File: src/rtl/apb_txn_monitor.sv
// Passive APB monitor: follows SETUP/ACCESS phases per sampled bus cycle and emits one registered
// record per completed transfer, plus sticky protocol-violation flags and a saturating transfer count.
module apb_txn_monitor #(
   parameter int  ADDR_W   = 32,
   parameter int  DATA_W   = 32,
   parameter int  NUM_SLV  = 3,
   parameter int  MAX_WAIT = 16,
   parameter int  CNT_W    = 16,
   localparam int SLV_W    = (NUM_SLV > 1) ? $clog2(NUM_SLV) : 1,
   localparam int WAIT_W   = $clog2(MAX_WAIT + 1)
) (
   input  logic              HCLK,
   input  logic              HRESETn,
   input  logic [ADDR_W-1:0] PADDR,
   input  logic [DATA_W-1:0] PWDATA,
   input  logic [DATA_W-1:0] PRDATA,
   input  logic [NUM_SLV-1:0] PSEL,
   input  logic              PWRITE,
   input  logic              PENABLE,
   input  logic              PREADY,
   input  logic              PSLVERR,
   input  logic              viol_clr,
   output logic              txn_valid,
   output logic [ADDR_W-1:0] txn_addr,
   output logic [DATA_W-1:0] txn_data,
   output logic              txn_write,
   output logic [SLV_W-1:0]  txn_slv,
   output logic              txn_err,
   output logic [WAIT_W-1:0] txn_wait,
   output logic [CNT_W-1:0]  txn_count,
   output logic [4:0]        viol_flags
);

   // State names the phase of the most recently sampled bus cycle.
   localparam logic [1:0] ST_IDLE   = 2'd0;
   localparam logic [1:0] ST_SETUP  = 2'd1;
   localparam logic [1:0] ST_ACCESS = 2'd2;

   localparam logic [WAIT_W-1:0] WAIT_LAST = WAIT_W'(MAX_WAIT - 1);
   localparam logic [CNT_W-1:0]  CNT_MAX   = {CNT_W{1'b1}};

   function automatic logic f_multi_hot(input logic [NUM_SLV-1:0] sel);
      return (sel & (sel - NUM_SLV'(1))) != {NUM_SLV{1'b0}};
   endfunction

   function automatic logic [SLV_W-1:0] f_onehot_idx(input logic [NUM_SLV-1:0] sel);
      logic [SLV_W-1:0] idx;
      idx = {SLV_W{1'b0}};
      for (int i = 0; i < NUM_SLV; i++) begin
         if (sel[i]) idx = SLV_W'(i);
      end
      return idx;
   endfunction

   logic [1:0]         r_state;
   logic [WAIT_W-1:0]  r_wait;
   logic [ADDR_W-1:0]  r_cap_addr;
   logic [DATA_W-1:0]  r_cap_wdata;
   logic [NUM_SLV-1:0] r_cap_psel;
   logic               r_cap_write;
   logic               r_valid;
   logic [ADDR_W-1:0]  r_addr;
   logic [DATA_W-1:0]  r_data;
   logic               r_write;
   logic [SLV_W-1:0]   r_slv;
   logic               r_err;
   logic [WAIT_W-1:0]  r_twait;
   logic [CNT_W-1:0]   r_count;
   logic [4:0]         r_viol;

   logic               w_multi;
   logic [NUM_SLV-1:0] w_psel;
   logic               w_psel_any;
   logic               w_unstable;
   logic [1:0]         w_state_nxt;
   logic [WAIT_W-1:0]  w_wait_nxt;
   logic               w_capture;
   logic               w_complete;
   logic [4:0]         w_viol_new;

   assign w_multi    = f_multi_hot(PSEL);
   assign w_psel     = w_multi ? {NUM_SLV{1'b0}} : PSEL;
   assign w_psel_any = |w_psel;
   assign w_unstable = (PADDR != r_cap_addr) || (PWRITE != r_cap_write) || (w_psel != r_cap_psel) ||
                       (r_cap_write && (PWDATA != r_cap_wdata));

   // Phase tracking, completion detection and violation detection for the sampled cycle.
   always_comb begin
      w_state_nxt = r_state;
      w_wait_nxt  = r_wait;
      w_capture   = 1'b0;
      w_complete  = 1'b0;
      w_viol_new  = {4'b0000, w_multi};
      case (r_state)
         ST_IDLE: begin
            w_wait_nxt = {WAIT_W{1'b0}};
            if (w_psel_any && !PENABLE) begin
               w_state_nxt = ST_SETUP;
               w_capture   = 1'b1;
            end else if (w_psel_any) begin
               w_viol_new[1] = 1'b1;
            end else begin
               w_state_nxt = ST_IDLE;
            end
         end
         ST_SETUP, ST_ACCESS: begin
            if (!w_psel_any) begin
               w_viol_new[3] = 1'b1;
               w_state_nxt   = ST_IDLE;
            end else if ((r_state == ST_SETUP) && !(PENABLE && (w_psel == r_cap_psel))) begin
               w_viol_new[1] = 1'b1;
               w_state_nxt   = ST_IDLE;
            end else begin
               // This sample is an access cycle: check stability, then ready/wait/timeout.
               w_viol_new[2] = w_unstable;
               if (PREADY) begin
                  w_complete  = 1'b1;
                  w_state_nxt = ST_IDLE;
               end else if (r_wait == WAIT_LAST) begin
                  w_viol_new[4] = 1'b1;
                  w_state_nxt   = ST_IDLE;
               end else begin
                  w_wait_nxt  = r_wait + WAIT_W'(1);
                  w_state_nxt = ST_ACCESS;
               end
            end
         end
         default: begin
            w_state_nxt = ST_IDLE;
            w_wait_nxt  = {WAIT_W{1'b0}};
         end
      endcase
   end

   // Phase state, wait counter and SETUP-phase capture.
   always_ff @(posedge HCLK or negedge HRESETn) begin
      if (!HRESETn) begin
         r_state     <= ST_IDLE;
         r_wait      <= {WAIT_W{1'b0}};
         r_cap_addr  <= {ADDR_W{1'b0}};
         r_cap_wdata <= {DATA_W{1'b0}};
         r_cap_psel  <= {NUM_SLV{1'b0}};
         r_cap_write <= 1'b0;
      end else begin
         r_state <= w_state_nxt;
         r_wait  <= w_wait_nxt;
         if (w_capture) begin
            r_cap_addr  <= PADDR;
            r_cap_wdata <= PWDATA;
            r_cap_psel  <= w_psel;
            r_cap_write <= PWRITE;
         end
      end
   end

   // Transaction record and saturating count.
   always_ff @(posedge HCLK or negedge HRESETn) begin
      if (!HRESETn) begin
         r_valid <= 1'b0;
         r_addr  <= {ADDR_W{1'b0}};
         r_data  <= {DATA_W{1'b0}};
         r_write <= 1'b0;
         r_slv   <= {SLV_W{1'b0}};
         r_err   <= 1'b0;
         r_twait <= {WAIT_W{1'b0}};
         r_count <= {CNT_W{1'b0}};
      end else begin
         r_valid <= w_complete;
         if (w_complete) begin
            r_addr  <= r_cap_addr;
            r_data  <= r_cap_write ? r_cap_wdata : PRDATA;
            r_write <= r_cap_write;
            r_slv   <= f_onehot_idx(r_cap_psel);
            r_err   <= PSLVERR;
            r_twait <= r_wait;
            if (r_count != CNT_MAX) r_count <= r_count + CNT_W'(1);
         end
      end
   end

   // Sticky violation flags; a same-cycle detection wins over the clear.
   always_ff @(posedge HCLK or negedge HRESETn) begin
      if (!HRESETn) begin
         r_viol <= 5'b00000;
      end else if (viol_clr) begin
         r_viol <= w_viol_new;
      end else begin
         r_viol <= r_viol | w_viol_new;
      end
   end

   assign txn_valid  = r_valid;
   assign txn_addr   = r_addr;
   assign txn_data   = r_data;
   assign txn_write  = r_write;
   assign txn_slv    = r_slv;
   assign txn_err    = r_err;
   assign txn_wait   = r_twait;
   assign txn_count  = r_count;
   assign viol_flags = r_viol;

endmodule

File: config.mk
export PLATFORM = asap7
export DESIGN_NAME = apb_txn_monitor
export DESIGN_NICKNAME = d
export VERILOG_FILES = /design/src/rtl/apb_txn_monitor.sv
export SDC_FILE = /design/constraint.sdc
export NUM_CORES = 1
export LEC_CHECK = 0
export BUFFER_PORTS_ARGS = -buffer_cell BUFx2_ASAP7_75t_R
export CAP_MARGIN = 10
export CELL_PAD_IN_SITES_DETAIL_PLACEMENT = 1
export CELL_PAD_IN_SITES_GLOBAL_PLACEMENT = 1
export CORE_AREA = 1 1 12.6 24.2
export CORNER = TC
export DETAILED_ROUTE_END_ITERATION = 8
export DIE_AREA = 0 0 13.6 25.2
export PLACE_DENSITY_LB_ADDON = 0.1
export SYNTH_ARGS = -nofsm -noshare
export SYNTH_HDL_FRONTEND = slang
export SYNTH_SLANG_ARGS = --single-unit
File: constraint.sdc
# times in ps, capacitances in fF
create_clock -name HCLK -period 740 [get_ports HCLK]
set_input_delay 37 -clock HCLK [delete_from_list [all_inputs] [get_ports HCLK]]
set_output_delay 37 -clock HCLK [all_outputs]
set_load 5 [all_outputs]
; Yosys cells after proc, flatten, opt, wreduce, memory -nomap -nowiden
; Cells that the tools add are included.
; W data, S select, Z words.
[op_classes]
n_addsub = 3
n_eq_ne = 14
n_mux = 35
n_bitwise = 2
n_reduce_logical = 15
[op_table]
columns = cell, count
row1 = $ne A32 B32 Y1, 2
row2 = $mux W32, 1
row3 = $mux W5, 6
row4 = $add A16 B1 Y16 const B, 1
row5 = $mux W1, 16
row6 = $mux W2, 8
row7 = $ne A16 B16 Y1 const B, 1
row8 = $ne A2 B2 Y1 const B, 4
row9 = $mux W3, 2
row10 = $add A5 B1 Y5 const B, 1
row11 = $eq A5 B4 Y1 const B, 1
row12 = $or A5 B5 Y5, 1
row13 = $logic_and A1 B1 Y1, 4
row14 = $pmux W2 S2, 1
row15 = $reduce_and A4 Y1, 1
row16 = $and A3 B3 Y3, 1
row17 = $eq A3 B3 Y1, 1
row18 = $logic_or A1 B1 Y1, 3
row19 = $ne A3 B3 Y1, 1
row20 = $ne A3 B3 Y1 const B, 1
row21 = $reduce_bool A3 Y1, 1
row22 = $reduce_or A3 Y1, 1
row23 = $sub A3 B1 Y3 const B, 1
row24 = $eq A2 B1 Y1 const B, 1
row25 = 7 further kinds, 8
[word_totals]
regBits = 170
input_bits = 106
output_inout_bits = 95
elab_cells = 84

; Logic depth before layout (Yosys ltp)
; Gate-level depths: netlist (run 1).
[logic_depth]
depth_word = 13
depth_mapped = 11
mapped_depth_nobuf = 8

; Least setup slack after synthesis (run 1)
; OpenSTA, ideal clock, no wires.
[synth_timing]
path_type = flip-flop to flip-flop
start = register r_cap_psel[2]
end = register r_addr[0], in the netlist txn_addr[0]
arrival_time_ps = 299.4
required_time_ps = 721.0
slack_ps = 421.7
stages_incl_launch_ff = 10
path_buffers = 2
period_less_slack_ps = 318.3
path_cell_list = DFFASRHQNx1 INVx1 OR3x1 OA33x2 AO21x2 AO21x2 INVx3 BUFx12f BUFx3 OA21x2
[synth_between]
elab_chain_cells = 7
[synth_lines]
columns = item, line_no
row1 = start: declaration, 59  ; logic [NUM_SLV-1:0] r_cap_psel;
row2 = start signal: assignment, 142  ; r_cap_psel <= {NUM_SLV{1'b0}};
row3 = start signal: assignment, 150  ; r_cap_psel <= w_psel;
row4 = $eq A3 B3 Y1, 110  ; end else if ((r_state == ST_SETUP) && !(PENABLE && (w_psel == r_cap_psel))) begin
row5 = $logic_and A1 B1 Y1, 110
row6 = $logic_not A1 Y1, 110
row7 = $logic_and A1 B1 Y1, 110
row8 = $mux W1, 110
row9 = $mux W1, 107  ; if (!w_psel_any) begin
row10 = $mux W1, 94  ; case (r_state)
row11 = end signal: assignment, 160  ; r_addr <= {ADDR_W{1'b0}};
row12 = end signal: assignment, 170  ; r_addr <= r_cap_addr;
row13 = end: declaration, 62  ; logic [ADDR_W-1:0] r_addr;
; Every way passes these cells.
; A chain may end at the register's enable or synchronous reset.

; Worst setup path after layout (run 1)
[layout_timing]
start = register r_state[0]
end = register r_cap_addr[23]
[layout_between]
elab_chain_cells = 2
[layout_lines]
columns = item, line_no
row1 = start: declaration, 55  ; logic [1:0] r_state;
row2 = start signal: assignment, 145  ; r_state <= w_state_nxt;
row3 = $logic_not A2 Y1, 94
row4 = $mux W1, 94
row5 = end signal: assignment, 140  ; r_cap_addr <= {ADDR_W{1'b0}};
row6 = end: declaration, 57  ; logic [ADDR_W-1:0] r_cap_addr;
; Every way passes these cells.

==> impl_results.md, run 1 <==
* Status: complete, no violations
* R2r setup slk at 301 ps
* Worst setup path end: r_cap_addr[23]
* Flops & latches, synth at 170
* CTS max path bufs at 2
* Register-to-Register Path Depth at 6
* Final Util at 0.6422
* Total Routing Usage GR at 0.1203
* CP endpoint kind: flop
* Async S/R FF share, synth at 1.000
* Sequential area share after synthesis at 0.5055
* Clk sink count at 170
* Worst reg2reg startpoint: r_state[0]
* IO Pins at 201
* Period Utilization, post-route at 0.5929
* Post-layout min period at ~440 ps
* CP Launch Type: flop
* R2R Path End: r_cap_addr[23]
* CP arrival at 508 ps
* Die W at 13.60 um
* Total CTS buffers at 17
* Most common cell in the netlist: DFFASRHQNx1
* Final net count at 1455
* Resize count post-CTS at 0
* Slew @ Worst Pin at 246.4 ps
* Maximum VDD drop at 1.906 mV
* Crit path largest cell delay at between 80 and 90 ps
* Synth Warn # at 1
* Fmax at 2.279 GHz
* Syn Area/Cell at around 0.15 sq um
* Netlist cell types at 41
* Site Rows at 85
* Pin count of the biggest net entering global routing at 96
* Global Route M4 Usage at 0.03352
* Post-synth top flop: DFFASRHQNx1
* RSZ-0062 raised after global routing: no
* Multi-input gate area at 53.84 sq um
* CP Class: reg2reg
* Pre-Repair DR Iteration Count at 3
* Critical path required time at 809 ps
* DR WL/cell at 2.165 um
* Placed cell area at 151.0 sq um
* First-pass GRT wire length at 5130 um
* HP Class: in2reg
* Max Cap Viol at 0
* Routed wire length at 3315 um
* TritonCTS clock tree: done
* Final Cell Area at 170.3 sq um
* H-tree Lvls at 4
* Hold slack at 2.840 ps
* Number of remaining DRC errors at 0
* Pleak at 120.5 nW
* Vias in the first global route at about 9600
* Pwr Density at 6765 nW/um^2
* Core box area at 265.2 sq um
* Avg Vias per Cell at 6.308
* Slew headroom at 0.2298
* Mapped Cells at 832
* Critical path depth in cells at 6
* Slowest-stage cell, CP: INVx4
* # diodes at 0
* Final Hold Viols at 0
* Post-Route Setup TNS at 0 ps
* CP Cell Sequence: INVx1, OR4x1, INVx4, BUFx6f, NOR2x1, AO21x1
* M3 usage in global routing at 0.2728
* Layout fillers at 2060
* Synth top area cells: DFFASRHQNx1 51%, NAND2x1 5.6%, AO21x1 5.4%
* Clock latency on the worst-skew pair at between 70 and 80 ps
* Final setup vio count at 0
* Yosys top cell area share at 0.5055
* Critical Path Source: r_state[0]
* Global routing usage on M2 at 0.2411
* Most common library cells after synthesis: 170 x DFFASRHQNx1, 111 x INVx1, 82 x NAND2x1, 79 x AO21x1, 77 x NOR2x1
* Share of post-route cells with drive strength above 1 at 0.4225
* Total grt overflow at 0
* DR iter-0 viols at 154
* Die height at 25.20 um
* CTS root buf: BUFx8
* Area growth, synth to finish at 33.60%
* Post-DP HPWL at approximately 2200 um
* Largest area contributor in the netlist: DFFASRHQNx1
* Vias after detailed routing at between 9000 and 10000
* FF+latch area at approximately 64 sq um
* IO buf count at 200
* Largest delay share family, worst path: buffers and inverters
* Worst Path Max Fanout at between 70 and 80
* Overall Power at 1.152 mW
* Final Skew at 5.633 ps
* Buf/Inv on CP at 3
* CTS clock-pin slew for the worst setup and hold paths at about 12 ps
* Routability cong. at 0.5498
* Initial core utilization at 0.4807
* Cell Area, Synth at 127.5 sq um
* Antenna Nets Post-Route at 0
* GRT Max-Usage Layer: M3
* Final number of max-transition violations at 0
* Die area at 342.7 sq um
## logic make-up after synthesis
group	count (synthesis)	share of synthesized area
and+or+nand+nor	216	0.1540
adders and majority gates	1	0.001029
DFF	170	0.5055
other	1	0.0003431
AOI/OAI and AO/OA	217	0.1792
xor gates and xnor gates	70	0.08806
buffers and inverters	157	0.07182
## flip-flops by register name (all words and copies together), names as in the netlist
name	cells
txn_write	1
r_cap_psel	3
r_state	2
txn_count	16
txn_wait	5
r_cap_wdata	32
txn_valid	1
r_cap_write	1
r_cap_addr	32
r_wait	5
txn_slv	2
viol_flags	5
txn_data	32
txn_err	1
txn_addr	32
## worst min-delay path by stage
stage	startpoint	endpoint	slack [ps]	cells past startpoint
2_1_floorplan	HRESETn	r_cap_addr[0]	16	0
3_3_place_gp	txn_count[15]	txn_count[15]	56	1
3_5_place_dp	txn_count[15]	txn_count[15]	56	1
4_1_cts	PWDATA[20]	r_cap_wdata[20]	1	3
5_1_grt	PADDR[2]	r_cap_addr[2]	0.9	3
6_report	PREADY	r_state[1]	3	4
## stage by stage
step,worst slack [ps],std cells
floorplan,421.7,1001
finish,301.3,1531
global placement,297.6,1333
CTS,308.8,1531
global route,296.9,1531
detailed placement,292.8,1333
## worst reg2reg max path, stage by stage (launching register included)
cell,delay [ps]
DFFASRHQNx1,65
INVx1,25
OR4x1,70
INVx4,81
BUFx6f,101
NOR2x1,61
AO21x1,27
## repair_timing
action | in CTS | in global routing
endpoints found under the hold margin | 177 | 0
setup buffers | 0 | 0
hold buffers | 167 | 0
## layout by cell type (no fill, tap or decap), types with 2 or more instances in the layout
cell / synthesis / routed
BUFx3: 13 / 2
AO32x1: 3 / 3
INVx3: 1 / 3
OR3x1: 8 / 8
OAI22x1: 2 / 2
OAI21x1: 4 / 4
OR5x1: 5 / 5
NOR2x1: 77 / 77
AO22x1: 2 / 2
XOR2x2: 30 / 30
AND5x1: 5 / 5
OA211x2: 34 / 34
BUFx10: 0 / 3
AND3x1: 8 / 8
AND4x1: 7 / 7
AND2x2: 9 / 9
BUFx8: 0 / 5
TIEHIx1: 1 / 170
OR2x2: 3 / 3
NOR3x1: 2 / 2
AOI21x1: 36 / 36
INVx1: 111 / 111
OA21x2: 46 / 46
BUFx2: 20 / 369
AO221x1: 3 / 3
BUFx16f: 0 / 16
BUFx6f: 7 / 3
OR4x1: 9 / 9
XNOR2x2: 40 / 40
AO21x2: 2 / 2
NAND2x1: 82 / 82
AO21x1: 79 / 79
DFFASRHQNx1: 170 / 170
INVx4: 0 / 3
## layer usage
layer  wire, um  share of wire  vias up
M6            0              0        0
M4          281          0.085       88
M1            -              -     3569
M3         1858           0.56      552
M2         1073           0.32     5449
M7            0              0        -
M5          101          0.030        0
## power by group
group          leakage (nW)  internal, mW  switching [mW]  total, mW
Sequential             30.2         0.359          0.0652      0.424
Clock                  10.9         0.193           0.112      0.305
Combinational          79.4         0.186           0.237      0.422
## layout make-up
cell class | instances | area share
multi-input cells | 504 | 0.3161
inverters | 114 | 0.02979
clock buffers | 27 | 0.04015
well taps | 170 | 0.02910
repair buffers | 372 | 0.1609
clock inverters | 4 | 0.001883
tie cells | 170 | 0.04366
flip-flops and latches | 170 | 0.3784
Note: power is estimated with default switching activity, not from simulation.
==> inputs of run 2 (changes only) <==
CORE_AREA = 1 1 13.1 25.2   (was 1 1 12.6 24.2)
DIE_AREA = 0 0 14.1 26.2   (was 0 0 13.6 25.2)
clock period = 408 ps   (was 740 ps; I/O delays follow)
==> run 2 against run 1 <==
Against the previous run: clock power rose by 82%; flip-flop and latch count did not move; core utilization fell by 2.3 points; sequential share of layout area fell by 1.9 points; total power rose by 86%; register-to-register slack got worse by 270 ps; hold slack got worse by 0.15 ps; cell area rose by 5.3%; non-clock buffer count rose by 109; combinational power rose by 93%.
==> impl_results.md, run 2 (same netlist as run 1, synthesis figures left out) <==
* CTS root buf: BUFx8
* Fmax at 2.675 GHz
* Status: complete, no violations
* Register-to-Register Path Depth at 9
* Share of post-route cells with drive strength above 1 at 0.4657
* Commonest non-fill, non-tap cell in the layout: BUFx2
* Clk sink count at 170
* Routed wire length at around 3500 um
* Post-layout min period at 373.8 ps
* Period Utilization, post-route at 0.9163
* Vias in the first global route at 9949
* Final net count at roughly 1600
* Critical path required time at 479 ps
* H-tree Lvls at 4
* Pwr Density at 11940 nW/um^2
* Die area at 369.4 sq um
* Die W at ~14 um
* TritonCTS clock tree: done
* Worst reg2reg startpoint: r_cap_psel[1]
* Pleak at 130.6 nW
* CTS clock-pin slew for the worst setup and hold paths at 15 ps
* First-pass GRT wire length at 5367 um
* Total CTS buffers at 17
* Routability cong. at between 0.5 and 0.6
* R2r setup slk at 34 ps
* Initial core utilization at 0.4406
* Slew headroom at 0.4096
* WHS Path Cells at 4
* Die height at 26.20 um
* Area growth, synth to finish at 40.66%
* Post-Route Setup TNS at 0 ps
* Hold endpoint: r_cap_wdata[18]
* HP Start: PWDATA[18]
* CP arrival at ~440 ps
* Clock latency on the worst-skew pair at 81 ps
* Total Routing Usage GR at 0.1171
* DR iter-0 viols at between 150 and 200
* Site Rows at 89
* CTS Hold Bufs at 257
* IO buf count at 200
* Placed cell count at 1352
* CTS max path bufs at 2
* Avg Vias per Cell at 6.186
* DR WL/cell at 2.132 um
* CP Launch Type: flop
* Core box area at 289.4 sq um
* R2R Path End: txn_err
* Total grt overflow at 0
* Max Cap Viol at 0
* Post-DP HPWL at 2322 um
* Number of remaining DRC errors at 0
* CP endpoint kind: flop
* Final Skew at about 7.2 ps
* Slew @ Worst Pin at around 190 ps
* Antenna Nets Post-Route at 0
* Pre-Repair DR Iteration Count at 3
* # diodes at 0
* Final setup vio count at 0
* Maximum VDD drop at 3.861 mV
* HP Class: in2reg
* Worst Path Max Fanout at 47
* Fin cells at about 1600
* IO Pins at 201
* Vias after detailed routing at roughly 10000
* Final Hold Viols at 0
* RSZ-0062 raised after global routing: no
* Post-CTS Setup Bufs at 0
* CP Class: reg2reg
* Most frequent cells in the layout: 467 x BUFx2, 170 x DFFASRHQNx1, 170 x TIEHIx1
* Hold slack at 2.695 ps
* Pin count of the biggest net entering global routing at 76
* Final number of max-transition violations at 0
==> run 2: cell count changes in the layout (fill, tap and decap cells not counted) <==
cell,delta
BUFx3,+2
BUFx8,+3
BUFx2,+98
INVx4,-1
INVx5,+1
BUFx10,-2
BUFx6f,+9
==> run 2: critical path, stage by stage, from the launching register on <==
cell,delay (ps)
DFFASRHQNx1,63
INVx1,22
OR3x1,37
OA33x2,45
AO21x2,32
AO21x2,30
BUFx6f,39
AND2x2,39
AO21x1,22
BUFx2,19
==> run 2: how the worst max path moves through the flow <==
stage / start / end / slack (ps) / cells past startpoint
6_report: r_cap_psel[1] / txn_err / 34 / 9
5_1_grt: r_cap_psel[2] / txn_err / 24 / 9
4_1_cts: r_cap_psel[2] / txn_err / 39 / 9
3_5_place_dp: r_cap_psel[2] / txn_count[15] / 46 / 8
3_3_place_gp: r_cap_psel[2] / txn_count[15] / 50 / 8
2_1_floorplan: r_cap_psel[2] / txn_addr[0] / 90 / 9
==> run 2: power by group <==
group | internal (mW) | switching (mW) | leakage, nW | total, mW
logic | 0.372 | 0.445 | 89.5 | 0.816
clock network | 0.349 | 0.207 | 10.8 | 0.556
registers | 0.651 | 0.117 | 30.2 | 0.769
==> run 2: layer usage <==
metal,vias up,share of wire,routed length [um],global-route usage
M7,-,0,0,0
M6,0,0,0,0
M5,0,0.023,81,0.02909
M4,80,0.094,329,0.03481
M3,602,0.56,1964,0.2684
M2,5731,0.32,1139,0.2331
M1,3788,-,-,-
==> run 2: metrics by stage <==
stage	cell area, sq um	setup WS (ps)	utilization	power, mW
2_1_floorplan	134.9	89.69	-	1.304
5_1_grt	179.3	24.03	0.6197	2.205
3_5_place_dp	152.7	46.11	0.5277	1.516
6_report	179.3	34.16	0.6197	2.141
4_1_cts	178.7	39.22	0.6177	2.140
3_3_place_gp	152.7	49.65	0.5277	1.509
==> run 2: cell type report <==
class,instances,area (sq um)
clock inverters,4,0.3353
fillers,2202,110.1
tie cells,170,7.436
repair buffers,481,36.14
flip-flops and latches,170,64.44
well taps,178,5.190
inverters,114,5.074
multi-input cells,504,53.84
clock buffers,28,6.853
==> inputs of run 3 (changes only) <==
CELL_PAD_IN_SITES_DETAIL_PLACEMENT = 0   (was 1)
clock period = 390 ps   (was 408 ps; I/O delays follow)
==> run 3 against run 2 <==
Against the previous run: core utilization rose by 0.24 points; first-iteration DRC count is 20% higher; setup slack got worse by 15 ps; hold slack got worse by 0.30 ps; global-route usage is 1.3 points lower; total power up 5.2%; flip-flop and latch count unchanged; via count decreased by 3.2%; critical path type unchanged; clock skew decreased by 0.32 ps.
==> impl_results.md, run 3 (same netlist as run 1, synthesis figures left out) <==
* HP Class: in2reg
* IO buf count at 200
* Number of remaining DRC errors at 0
* Die area at 369.4 sq um
* Vias after detailed routing at 9870
* Worst reg2reg startpoint: r_cap_psel[2]
* Critical path required time at 449 ps
* Total grt overflow at 0
* M2 WL at 1083 um
* H-tree Lvls at 4
* Post-Route Setup TNS at 0 ps
* Pwr Density at 12520 nW/um^2
* Worst Path Max Fanout at 26
* TritonCTS clock tree: done
* Final number of max-transition violations at 0
* CTS root buf: BUFx8
* DR WL/cell at 1.862 um
* Site Rows at 89
* Layout fillers at between 1500 and 2000
* Register-to-Register Path Depth at 9
* Slew headroom at 0.4789
* Core box area at 289.4 sq um
* CP Launch Type: flop
* Final net count at 1570
* Avg Vias per Cell at roughly 6
* Post-CTS Setup Bufs at 0
* # diodes at 0
* Final Hold Viols at 0
* Routed wire length at 3081 um
* Multi-input gate area at roughly 54 sq um
* M4 WL post-DR at 272 um
* Hold endpoint: r_cap_wdata[20]
* Placed cell area at 152.6 sq um
* Period Utilization, post-route at 0.9513
* Most frequent cells in the layout: 469 x BUFx2, 170 x DFFASRHQNx1, 170 x TIEHIx1
* Final Skew at 6.851 ps
* Clk sink count at 170
* Maximum VDD drop at 4.110 mV
* R2R Path End: txn_err
* Vias in the first global route at 9301
* Total CTS buffers at 17
* Placed cell count at 1352
* CTS max path bufs at 2
* Area growth, synth to finish at 41.20%
* CP Class: reg2reg
* Pleak at ~130 nW
* Antenna Nets Post-Route at 0
* First-pass GRT wire length at roughly 4800 um
* CTS clock-pin slew for the worst setup and hold paths at ~13 ps
* Initial core utilization at 0.4406
* Post-layout min period at 371.0 ps
* FF+latch area at 64.44 sq um
* Share of post-route cells with drive strength above 1 at 0.4678
* CTS Hold Bufs at 269
* Total Routing Usage GR at 0.1036
* Max Cap Viol at 0
* Clock latency on the worst-skew pair at 80 ps
* Pin count of the biggest net entering global routing at 66
* Die height at 26.20 um
* Pre-Repair DR Iteration Count at 5
* Die W at ~14 um
* Final Cell Area at around 180 sq um
* RSZ-0062 raised after global routing: no
* M3 wire len at roughly 1600 um
* Final setup vio count at 0
* R2r setup slk at 19 ps
* Fin cells at 1655
* DR iter-0 viols at 189
* Commonest non-fill, non-tap cell in the layout: BUFx2
* HP Start: PWDATA[20]
* CP endpoint kind: flop
* Status: complete, no violations
* Post-DP HPWL at 2203 um
* WHS Path Cells at 4
* IO Pins at 201
* Fmax at roughly 2.7 GHz
* Slew @ Worst Pin at roughly 170 ps
* CP arrival at 430 ps
* Routability cong. at 0.5448
## run 3: cell types whose count changed in the layout (fill, tap and decap cells not counted), sizes merged
cell  delta
BUF      +4
INV      +2
## run 3: per-stage QoR
step           power [mW]  hold WS [ps]    util  setup WS (ps)
6_report            2.253         2.396  0.6221          19.00
5_1_grt             2.323        0.1859  0.6221          7.389
4_1_cts             2.266       0.01036  0.6216          20.74
3_5_place_dp        1.581         44.04  0.5273          25.61
3_3_place_gp        1.577         44.55  0.5273          30.58
2_1_floorplan       1.364        -1.663       -          71.69
## run 3: worst max-delay path by stage
stage,end,from,depth (start not counted)
floorplan,txn_addr[0],r_cap_psel[2],9
global placement,txn_count[15],r_cap_psel[2],8
detailed placement,txn_count[15],r_cap_psel[2],8
CTS,txn_err,r_cap_psel[2],9
global route,txn_err,r_cap_psel[2],9
finish,txn_err,r_cap_psel[2],9
## run 3: layout make-up
type | count | share of cell area
clock buffer | 26 | 0.03904
clock inverter | 6 | 0.002997
inverter | 114 | 0.02819
multi-input combinational | 504 | 0.2991
sequential | 170 | 0.3580
tap | 178 | 0.02883
tie | 170 | 0.04131
timing repair buffer | 487 | 0.2026
## run 3: critical path, stage by stage (launching register included)
cell	delay [ps]
DFFASRHQNx1	64
INVx1	22
OR3x1	37
OA33x2	45
AO21x2	32
AO21x2	31
INVx3	25
BUFx6f	34
AO21x1	25
BUFx2	18
## run 3: report_power, final
part	total [mW]	internal (mW)	switching, mW
clock network	0.606	0.384	0.222
logic	0.846	0.394	0.452
registers	0.801	0.681	0.120
total	2.25	1.46	0.794
## run 3: routing by layer
layer  GRT usage  part of all wire  up-vias
M7             0                 0        -
M1             -                 -     3800
M4       0.03448             0.088       84
M2        0.2175              0.35     5486
M5       0.02754             0.028        0
M3        0.2245              0.53      500
M6             0                 0        0
